`src/rtl/delta_spike_ctrl.sv`:
```
// delta_spike_ctrl: delta-modulation sequencer with threshold compare, refractory period and spike event FIFO
module delta_spike_ctrl #(
    parameter int DATA_W     = 4,
    parameter int FIFO_DEPTH = 4,
    parameter int REFRAC_W   = 4
) (
    input  logic                clk,
    input  logic                rst,
    input  logic                s_valid,
    input  logic [DATA_W-1:0]   s_data,
    output logic                s_ready,
    input  logic [DATA_W-1:0]   cfg_threshold,
    input  logic                cfg_off_en,
    input  logic [REFRAC_W-1:0] cfg_refrac,
    output logic                m_valid,
    output logic [1:0]          m_spike,
    input  logic                m_ready,
    output logic                busy,
    output logic [7:0]          spike_count
);
    localparam int AW = $clog2(FIFO_DEPTH);
    localparam logic [AW:0] FULL_CNT = (AW+1)'(FIFO_DEPTH);
    typedef enum logic [1:0] {INIT, RUN, REFRAC} state_t;
    state_t state;
    logic [DATA_W-1:0] ref_val;
    logic [REFRAC_W-1:0] cnt;
    logic [1:0] mem [FIFO_DEPTH];
    logic [AW-1:0] wr_ptr, rd_ptr;
    logic [AW:0] count;
    logic accept, push, pop, on_hit, off_hit;
    logic signed [DATA_W:0] diff, thr_s;
    assign s_ready = count != FULL_CNT;
    assign accept  = s_valid & s_ready;
    assign m_valid = count != '0;
    assign pop     = m_valid & m_ready;
    assign m_spike = m_valid ? mem[rd_ptr] : 2'b00;
    assign busy    = state != INIT;
    assign diff    = $signed({1'b0, s_data}) - $signed({1'b0, ref_val});
    assign thr_s   = $signed({1'b0, cfg_threshold});
    assign on_hit  = diff > thr_s;
    assign off_hit = cfg_off_en && (diff < -thr_s);
    assign push    = accept && state == RUN && (on_hit || off_hit);
    // Sequencer: primes the reference, compares in RUN, skips samples while refractory
    always_ff @(posedge clk) begin
        if (rst) begin
            state       <= INIT;
            ref_val     <= '0;
            cnt         <= '0;
            spike_count <= '0;
        end else if (accept) begin
            case (state)
                INIT: begin
                    ref_val <= s_data;
                    state   <= RUN;
                end
                RUN: if (push) begin
                    ref_val     <= s_data;
                    spike_count <= spike_count == 8'hFF ? spike_count : spike_count + 8'd1;
                    cnt         <= cfg_refrac;
                    state       <= cfg_refrac != '0 ? REFRAC : RUN;
                end
                default: begin
                    cnt   <= cnt - REFRAC_W'(1);
                    state <= cnt == REFRAC_W'(1) ? RUN : REFRAC;
                end
            endcase
        end
    end
    // Event FIFO: push never coincides with full because accept is gated by s_ready
    always_ff @(posedge clk) begin
        if (rst) begin
            wr_ptr <= '0;
            rd_ptr <= '0;
            count  <= '0;
        end else begin
            if (push) begin
                mem[wr_ptr] <= on_hit ? 2'b01 : 2'b11;
                wr_ptr      <= wr_ptr + AW'(1);
            end
            if (pop) rd_ptr <= rd_ptr + AW'(1);
            count <= count + {{AW{1'b0}}, push} - {{AW{1'b0}}, pop};
        end
    end
endmodule
```
`config.mk`:
```
export PLATFORM = asap7
export DESIGN_NAME = delta_spike_ctrl
export DESIGN_NICKNAME = d
export VERILOG_FILES = /design/src/rtl/delta_spike_ctrl.sv
export SDC_FILE = /design/constraint.sdc
export NUM_CORES = 1
export LEC_CHECK = 0
export BUFFER_PORTS_ARGS = -buffer_cell BUFx2_ASAP7_75t_R
export CORE_AREA = 1 1 8.7 8.9
export CORNER = WC
export CTS_CLUSTER_SIZE = 10
export DETAILED_ROUTE_END_ITERATION = 6
export DIE_AREA = 0 0 9.7 9.9
export PLACE_DENSITY = 0.76
export SKIP_LAST_GASP = 1
export SLEW_MARGIN = 20
export SYNTH_ARGS = -nofsm -noshare
export SYNTH_HDL_FRONTEND = slang
export SYNTH_SLANG_ARGS = --single-unit
```
`constraint.sdc`:
```
# times in ps, capacitances in fF
create_clock -name clk -period 737 [get_ports clk]
set_clock_uncertainty 15 [all_clocks]
set_input_delay 36.85 -clock clk [delete_from_list [all_inputs] [get_ports clk]]
set_output_delay 36.85 -clock clk [all_outputs]
set_load 3 [all_outputs]
```
==> results of run 1 <==
power groups by stage:
stage	registers [mW]	logic (mW)	clock network, mW
6_report	0.0621	0.0899	0.0247
5_1_grt	0.0628	0.0939	0.0261
4_1_cts	0.0621	0.0886	0.0248
3_5_place_dp	0.0639	0.0877	0
3_3_place_gp	0.0638	0.0869	0
2_1_floorplan	0.0624	0.0801	0
flip-flops by register name, indices dropped and copies added, names as in the netlist, named ones only:
| signal | count |
|---|---|
| spike_count | 8 |
| rd_ptr | 2 |
| count | 3 |
| state | 2 |
| wr_ptr | 2 |
| ref_val | 4 |
| mem | 4 |
| cnt | 4 |
path summary, 6_finish.rpt:
check                start  slack [ps]  depth (start not counted)        end
max reg2reg     ref_val[0]           6                         14   count[2]
min          cfg_refrac[2]           7                          4     cnt[2]
max             ref_val[0]           6                         14   count[2]
min reg2reg      mem[3][1]          63                          1  mem[3][1]
cell families (layout without fill, tap and decap cells):
family                   count (synthesis)  count (layout)  share of synthesized area (%)
flip-flops                              31              31                           30.1
AND/OR/NAND/NOR                         90              90                           29.0
adder cells (fa/ha/maj)                  6               6                           3.10
AO/OA/AOI/OAI                           58              58                           22.2
buffers and inverters                   47              77                           9.70
XOR/XNOR                                11              11                           5.97
critical path: stages, from the launching register on:
cell and delay, ps:
DFFHQNx1 87, OR2x2 44, FAx1 51, XNOR2x1 47, XNOR2x2 65, AO21x1 34, AO221x1 42, OA211x2 63
OA21x2 43, NAND2x1 19, AOI21x1 23, FAx1 44, XNOR2x2 64, XNOR2x2 42, AND2x2 28
what timing repair did:
item | CTS | global route
setup endpoints to repair | 1 | 1
hold buffers | 0 | 1
pin swaps | 2 | 6
endpoints found under the hold margin | 0 | 1
setup buffers | 1 | 2
synthesized netlist by cell type (5+ instances only):
cell / number / area share, %
AOI21x1: 8 / 3.1
OA211x2: 11 / 4.3
OAI21x1: 7 / 2.7
OR3x1: 9 / 2.6
NOR2x1: 14 / 4.1
AND2x2: 9 / 2.6
OR4x2: 5 / 1.9
DFFHQNx1: 31 / 30
XNOR2x2: 6 / 3.2
BUFx2: 12 / 2.9
AND4x1: 6 / 2.0
NAND2x1: 13 / 3.8
OA21x2: 7 / 2.4
AND3x1: 12 / 3.5
INVx1: 28 / 4.1
AO21x1: 14 / 4.1
OR2x2: 6 / 1.7
per-layer routing:
layer / up-vias / GRT usage (%) / wire length [microns]
M7: - / 0 / 0
M6: 0 / 0 / 0
M5: 0 / 2.20 / 20
M4: 22 / 1.86 / 32
M3: 101 / 12.9 / 253
M2: 1189 / 14.7 / 205
M1: 901 / - / -
final cells by class:
type / count / area, sq um
clock buffer: 7 / 0.685
fill: 332 / 24.1
inverter: 28 / 1.22
multi-input combinational: 165 / 18.1
sequential: 31 / 9.04
tap: 56 / 1.63
timing repair buffer: 42 / 3.16
==> results.md, run 1 <==
- Outcome: completed
- Final Power: 177 uW
- GR Overflow Total: 0
- Chip width: 9.70 microns
- Final setup vio count: 0
- Via-to-Cell Ratio: 6.73
- Leak Pwr: 396 nW
- Post-place setup slack: -9.07 ps
- Register area share after synthesis: 30.1%
- Post-Syn Area: 30.1 sq um
- Reg clk slew, reported paths: 46 ps
- Commonest non-fill, non-tap cell in the layout: BUFx2
- Buffers on Ports: 29
- Cts repair resizes: 0
- # nets final: 292
- Largest net degree at the start of global routing: 25
- Die Area: 96.0 sq um
- Syn avg cell area: 0.124 sq um
- Placer congestion estimate: 0.548
- Vias in the first global route: 2066
- Bufs on Longest Clock Path: 2
- Site row count: 28
- Initial Util: 51.9%
- Routed Antenna Nets: 0
- Async SR Flop Fraction: 0%
- Crit path DAT: 771 ps
- Die H: 9.90 microns
- Post-route cell area: 33.9 sq um
- 1st-iter DRT viols: 16
- Mean routed wirelength per cell: 1.56 microns
- Worst hold slack: 6.92 ps
- Element type at the critical path end: register
- CTS Buf Count: 5
- Clock Power Share: 14.0%
- Placed Instance Area: 32.6 sq um
- Actual slew at the worst max-slew pin: 159 ps
- H-tree depth: 2
- Maximum VDD drop: 1.71 mV
- Final design utilization: 58.4%
- Maxcap violations: 0
- Syn Nets: 262
- Final Hold Vio Count: 0
- Layout cell share with drive strength beyond 1: 38.8%
- CP Max Fanout: 4
- Logic pwr share: 50.9%
- Worst rel slew slack: 50.3%
- Switching part of the total: 37.1%
- Setup TNS: 0 ps
- Pint: 111 uW
- Clk Latency, worst-skew pair: 74 ps
- Via Count: 2213
- Commonest cells after routing, fill and taps aside: BUFx2 (44), DFFHQNx1 (31), INVx1 (28)
- Slew Viols, Final: 0
- Inserted Diodes: 0
- PwrDens: 5220 mW/mm^2
- DRC: 0
- Number of synthesized register bits: 31
- Crit start category: register
- Fin crit share: 99.2%
- Synthesized instance count: 243
- Crit Path Class: reg2reg
- CTS tree: done
- I/O pin total: 30
- First-pass GRT wire length: 844 microns
- Worst Hold Class: in2reg
- Total Routing Usage GR: 6.52%
- Sequential share of power: 35.2%
- Maximum clock rate: 1.37 GHz
- TritonRoute pass-1 iters: 2
- Clk root buf: BUFx2
- Psw: 65.5 uW
- Syn-to-layout area delta: 12.6%
- Required @ worst endpoint: 777 ps
- Core box area: 58.0 sq um
- Unrepaired setup endpoints after global routing: true
- Placed cells: 316
- Final WS setup: 5.79 ps
- Synth Flop Type: DFFHQNx1
- Count of cell types in the netlist: 38
- Post-route minimum period: 731 ps
- Ys Warns: 1
- Final HPWL DP: 380 microns
- Final Non-Filler Cells: 329
- Detailed Route WL: 512 microns
- Clk sinks: 31
No activity file was read; power rests on OpenSTA's default activity.
==> inputs of run 2 (changes only) <==
- CAP_MARGIN: not set -> 20
- SETUP_SLACK_MARGIN: not set -> 50.0
==> run 2 against run 1 <==
Sequential power is essentially flat. Combinational power rose by 2.8%. Total power grew 2.1%. Wire length stayed put. Worst setup slack worse by 2.0 ps. Die area stayed put. Flip-flop and latch count unchanged. Hold slack worse by 3.9 ps. Fmax down 0.27%. Non-clock buffer count did not move. Via count hardly changed.
==> results.md, run 2 (synthesized netlist as in run 1, its figures left out) <==
- CP Max Fanout: 4 (unchanged)
- Sequential share of power: 34.4% (-0.8 points)
- Slew Viols, Final: 0 (unchanged)
- Commonest cells after routing, fill and taps aside: BUFx2 (44), DFFHQNx1 (31), INVx1 (28)
- Final Hold Vio Count: 0 (unchanged)
- Largest net degree at the start of global routing: 25 (unchanged)
- Commonest non-fill, non-tap cell in the layout: BUFx2
- Inserted Diodes: 0 (unchanged)
- Site row count: 28 (unchanged)
- Worst Hold Class: in2reg
- Core box area: 58.0 sq um (unchanged)
- Switching part of the total: 37.9% (+0.84 points)
- Layout cell share with drive strength beyond 1: 39.3% (+0.44 points)
- Buffers on Ports: 29 (unchanged)
- Final Non-Filler Cells: 331 (+0.61%)
- Actual slew at the worst max-slew pin: 234 ps (+75.0 ps)
- Die Area: 96.0 sq um (unchanged)
- GR Overflow Total: 0 (unchanged)
- DRC: 0 (unchanged)
- Placed cells: 316 (unchanged)
- Logic pwr share: 51.2% (+0.3 points)
- Psw: 68.4 uW (+4.5%)
- Clock Power Share: 14.4% (+0.4 points)
- Post-route minimum period: 733 ps (+2.01 ps)
- Biggest register: spike_count
- Via-to-Cell Ratio: 6.68 (-0.65%)
- Mean routed wirelength per cell: 1.55 microns (-0.60%)
- TritonRoute pass-1 iters: 3 (+1)
- Clk sinks: 31 (unchanged)
- Final HPWL DP: 376 microns (-1.1%)
- PwrDens: 5260 mW/mm^2 (+0.79%)
- Final Power: 180 uW (+2.1%)
- Post-route cell area: 34.3 sq um (+1.3%)
- CTS tree: done
- Via Count: 2212 (-0.045%)
- Routed Antenna Nets: 0 (unchanged)
- Outcome: completed
- Maxcap violations: 0 (unchanged)
- Placed Instance Area: 32.6 sq um (unchanged)
- Worst r2r path cells: 15 (+1)
- M2 WL: 212 microns (+3.4%)
- Placer congestion estimate: 0.573 (+4.6%)
- Crit path DAT: 772 ps (about the same)
- Vias in the first global route: 2025 (-2.0%)
- Syn-to-layout area delta: 14.1%
- Chip width: 9.70 microns (unchanged)
- Hold Path Depth: 2 (-2)
- Detailed Route WL: 512 microns (unchanged)
- Clk Latency, worst-skew pair: 77 ps (+3 ps)
- Final setup vio count: 0 (unchanged)
- Worst rel slew slack: 26.9% (-23 points)
- Max FFs per register: 8 (unchanged)
- Reg clk slew, reported paths: 53 ps (+6 ps)
- Bufs on Longest Clock Path: 2 (unchanged)
- Die H: 9.90 microns (unchanged)
- Leak Pwr: 407 nW (+2.7%)
- Total Routing Usage GR: 6.40% (-0.13 points)
- Maximum VDD drop: 1.52 mV (-11%)
- Routed length on M3: 242 microns (-4.3%)
- Crit start category: register
- M4 routed WL: 38 microns (+19%)
- H-tree depth: 2 (unchanged)
- Clk root buf: BUFx2
- Pint: 112 uW (+0.76%)
- Fin crit share: 99.5% (+0.27 points)
- Fillers: 339 (+2.1%)
- 1st-iter DRT viols: 21 (+5)
- Unrepaired setup endpoints after global routing: true
- Element type at the critical path end: register
- Maximum clock rate: 1.36 GHz (-0.27%)
- Crit Path Class: reg2reg
- Initial Util: 51.9% (unchanged)
- CTS Buf Count: 5 (unchanged)
- I/O pin total: 30 (unchanged)
- First-pass GRT wire length: 841 microns (-0.36%)
- # nets final: 293 (+0.34%)
- Required @ worst endpoint: 776 ps (about the same)
## run 2: power groups by stage
stage | Combinational, mW | Sequential (mW) | Clock (mW)
final | 0.0924 | 0.0621 | 0.0259
after global routing | 0.0965 | 0.0628 | 0.0274
after CTS | 0.0892 | 0.0621 | 0.0263
after detailed placement | 0.0875 | 0.0639 | 0
after global placement | 0.0869 | 0.0638 | 0
after floorplan | 0.0801 | 0.0624 | 0
## run 2: worst paths after layout
path                                  endpoint  startpoint  slack, ps
worst max-delay path                  count[2]  ref_val[0]          4
worst max register to register        count[2]  ref_val[0]          4
worst min register to register       mem[2][1]   mem[2][1]         63
worst min-delay path            spike_count[4]         rst          3
## run 2: final cells by class
| cell class | instances | area [sq um] | area share (%) |
|---|---|---|---|
| Timing Repair Buffer | 42 | 3.34 | 9.73 |
| Inverter | 28 | 1.22 | 3.57 |
| Tap cell | 56 | 1.63 | 4.76 |
| Clock buffer | 6 | 0.569 | 1.66 |
| Multi-Input combinational cell | 166 | 18.3 | 53.4 |
| Sequential cell | 31 | 9.04 | 26.3 |
| Clock inverter | 2 | 0.175 | 0.510 |
## run 2: critical path: stages, from the launching register on
cell and delay (ps):
DFFHQNx1 89, OR2x2 43, FAx1 81, BUFx3 39
AO21x1 32, OA22x2 39, MAJx2 39, MAJx2 44
OAI22x1 30, OAI21x1 31, NAND2x2 29, AOI21x1 24
FAx1 40, XNOR2x2 65, XNOR2x2 42, AND2x2 28
## run 2: through the flow
stage	util [%]	setup WS, ps	hold slack [ps]	TNS, ps
global placement	56.3	7.31	63.3	0
finish	59.2	3.78	3.07	0
CTS	58.3	6.12	2.51	0
detailed placement	56.3	-12.4	64.0	-12.4
floorplan	-	-65.5	50.4	-65.5
global route	59.2	-17.2	2.41	-17.2
## run 2: layer usage
layer	part of all wire, %	GRT usage (%)
M2	41	14.7
M3	47	12.6
M4	7.4	1.86
M5	3.7	1.93
M6	0	0
M7	0	0
## run 2: timing repair
action | 4_1_cts | 5_1_grt
setup buffers | 3 | 1
endpoints found under the setup margin | 11 | 11
hold endpoints to repair | 2 | 0
resized for setup | 2 | 3
cloned | 0 | 1
hold buffers | 2 | 0
pin swaps | 8 | 1
==> inputs of run 3 (changes only) <==
- CORE_AREA: 1 1 8.7 8.9 -> 1 1 9.8 10
- DIE_AREA: 0 0 9.7 9.9 -> 0 0 10.8 11
- PLACE_DENSITY: 0.76 -> not set
==> run 3 against run 2 <==
Register-to-register slack gained 15 ps. Count of clock-buffer cells in the layout grew 2. Core utilization shrank 15 points. Final cell count grew 3.9%. Hold slack gained 1.2 ps. Worst setup slack gained 15 ps. Combinational power shrank 1%. Final area grew 0.94%. Non-clock buffer count grew 3. Highest routed layer unchanged.
==> results.md, run 3 (synthesized netlist as in run 1, its figures left out) <==
- Maximum VDD drop: 1.09 mV (-28%)
- DRC: 0 (unchanged)
- Post-route minimum period: 718 ps (-15.0 ps)
- I/O pin total: 30 (unchanged)
- CTS Buf Count: 5 (unchanged)
- Clk Latency, worst-skew pair: 75 ps (-3 ps)
- Clk root buf: BUFx2
- Inserted Diodes: 0 (unchanged)
- Commonest non-fill, non-tap cell in the layout: BUFx2
- Via-to-Cell Ratio: 6.30 (-5.8%)
- Maximum clock rate: 1.39 GHz (+2.1%)
- Routed Antenna Nets: 0 (unchanged)
- Outcome: completed
- Required @ worst endpoint: 783 ps (+7 ps)
- Final Non-Filler Cells: 344 (+3.9%)
- Core box area: 77.9 sq um (+34%)
- Worst hold slack: 4.24 ps (+1.17 ps)
- TritonRoute pass-1 iters: 3 (unchanged)
- Total Routing Usage GR: 5.52% (-0.88 points)
- Reg clk slew, reported paths: 46 ps (-7 ps)
- Largest net degree at the start of global routing: 25 (unchanged)
- PwrDens: 5100 mW/mm^2 (-3.1%)
- Bufs on Longest Clock Path: 2 (unchanged)
- Actual slew at the worst max-slew pin: 150 ps (-84.4 ps)
- Placed cells: 327 (+3.5%)
- Fin crit share: 97.5% (-2.0 points)
- Crit start category: register
- # nets final: 296 (+1.0%)
- Via Count: 2166 (-2.1%)
- Site row count: 33 (+18%)
- CP Max Fanout: 4 (unchanged)
- Biggest register: spike_count
- Mean routed wirelength per cell: 1.50 microns (-3.0%)
- 1st-iter DRT viols: 56 (+170%)
- Reg2reg start: ref_val[0]
- Final Hold Vio Count: 0 (unchanged)
- Critical path's top delay family: adder cells
- Worst rel slew slack: 53.3% (+26 points)
- Crit path DAT: 764 ps (-8 ps)
- Setup TNS: 0 ps (unchanged)
- H-tree depth: 2 (unchanged)
- Buffers on Ports: 29 (unchanged)
- CTS tree: done
- Commonest cells after routing, fill and taps aside: BUFx2 (48), DFFHQNx1 (31), INVx1 (28)
- Element type at the critical path end: register
- Layout cell share with drive strength beyond 1: 39.9% (+0.66 points)
- Placer congestion estimate: 0.524 (-8.7%)
- Initial Util: 38.6% (-13 points)
- Setup crit start: ref_val[0]
- Worst Hold Class: in2reg
- Vias in the first global route: 2086 (+3.0%)
- Chip width: 10.8 microns (+11%)
- Clk sinks: 31 (unchanged)
- Max stage delay on crit path: 87 ps (about the same)
- Crit-path cells: OR2x2 -> FAx1 -> BUFx3 -> AO21x1 -> OA22x2 -> MAJx2 -> MAJx2 -> OAI22x1 -> OAI21x1 -> NAND2x2 -> AOI21x1 -> FAx1 -> XNOR2x2 -> XNOR2x2 -> AND2x2
- Slowest CP cell: DFFHQNx1
- Die Area: 119 sq um (+24%)
- Leak Pwr: 402 nW (-1.1%)
- GR Overflow Total: 0 (unchanged)
- Final WS setup: 18.8 ps (+15.0 ps)
- Detailed Route WL: 516 microns (+0.78%)
- Post-place setup slack: -6.86 ps (+5.53 ps)
- HP Start: s_data[2]
- Maxcap violations: 0 (unchanged)
- Die H: 11 microns (+11%)
- Final setup vio count: 0 (unchanged)
- Unrepaired setup endpoints after global routing: true
- Final HPWL DP: 384 microns (+2.1%)
- Syn-to-layout area delta: 15.2%
- Crit path buf inv count: 1 (unchanged)
- Slew Viols, Final: 0 (unchanged)
- Max FFs per register: 8 (unchanged)
- First-pass GRT wire length: 858 microns (+2.0%)
- Crit Path Class: reg2reg
[run 3: changes by cell type in the layout (fill, tap and decap cells not counted)]
| cell | delta |
|---|---|
| INVx3 | -1 |
| BUFx6f | +1 |
| BUFx12f | -1 |
| BUFx10 | -1 |
| BUFx4f | +2 |
| INVx5 | -1 |
| BUFx2 | +4 |
[run 3: final timing paths]
path | cells after the start | endpoint | slack (ps)
worst max-delay path | 15 | count[2] | 19
worst max register to register | 15 | count[2] | 19
worst min-delay path | 3 | ref_val[2] | 4
worst min register to register | 1 | mem[3][1] | 63
[run 3: where the power goes]
part / switching [mW] / total, mW / internal (mW)
Clock: 0.0131 / 0.0234 / 0.0103
Combinational: 0.0439 / 0.0911 / 0.0469
Sequential: 0.00878 / 0.0619 / 0.0531
Total: 0.0659 / 0.176 / 0.110
[run 3: metrics by stage]
stage,instance area [sq um],utilization [%],power (mW)
after floorplan,30.1,-,0.143
after global placement,33.0,42.3,0.151
after detailed placement,33.0,42.3,0.152
after CTS,33.9,43.5,0.175
after global routing,34.6,44.4,0.184
final,34.6,44.4,0.176
[run 3: repair_timing]
| action | 4_1_cts | 5_1_grt |
|---|---|---|
| pin swaps | 8 | 1 |
| cloned | 0 | 1 |
| setup endpoints to repair | 11 | 14 |
| setup buffers | 2 | 2 |
| gates resized for setup | 0 | 0 |
| hold buffers | 1 | 1 |
| endpoints found under the hold margin | 1 | 1 |
[run 3: metal layers]
metal | global-route usage (%) | routed length (microns)
M7 | 0 | 0
M4 | 2.17 | 33
M6 | 0 | 0
M3 | 10.9 | 251
M2 | 12.0 | 213
M5 | 1.78 | 18
[run 3: final cells by class]
cell class                 count  area [sq um]
multi-input combinational    166          18.3
tap                           66          1.92
sequential                    31          9.04
clock buffer                   8         0.671
timing repair buffer          45          3.44
fill                         430          43.3
inverter                      28          1.22
[run 3: worst reg2reg max path, stage by stage (launching register included)]
cell	delay (ps)
DFFHQNx1	87
OR2x2	43
FAx1	80
BUFx3	39
AO21x1	32
OA22x2	39
MAJx2	39
MAJx2	44
OAI22x1	31
OAI21x1	31
NAND2x2	29
AOI21x1	23
FAx1	39
XNOR2x2	64
XNOR2x2	42
AND2x2	28
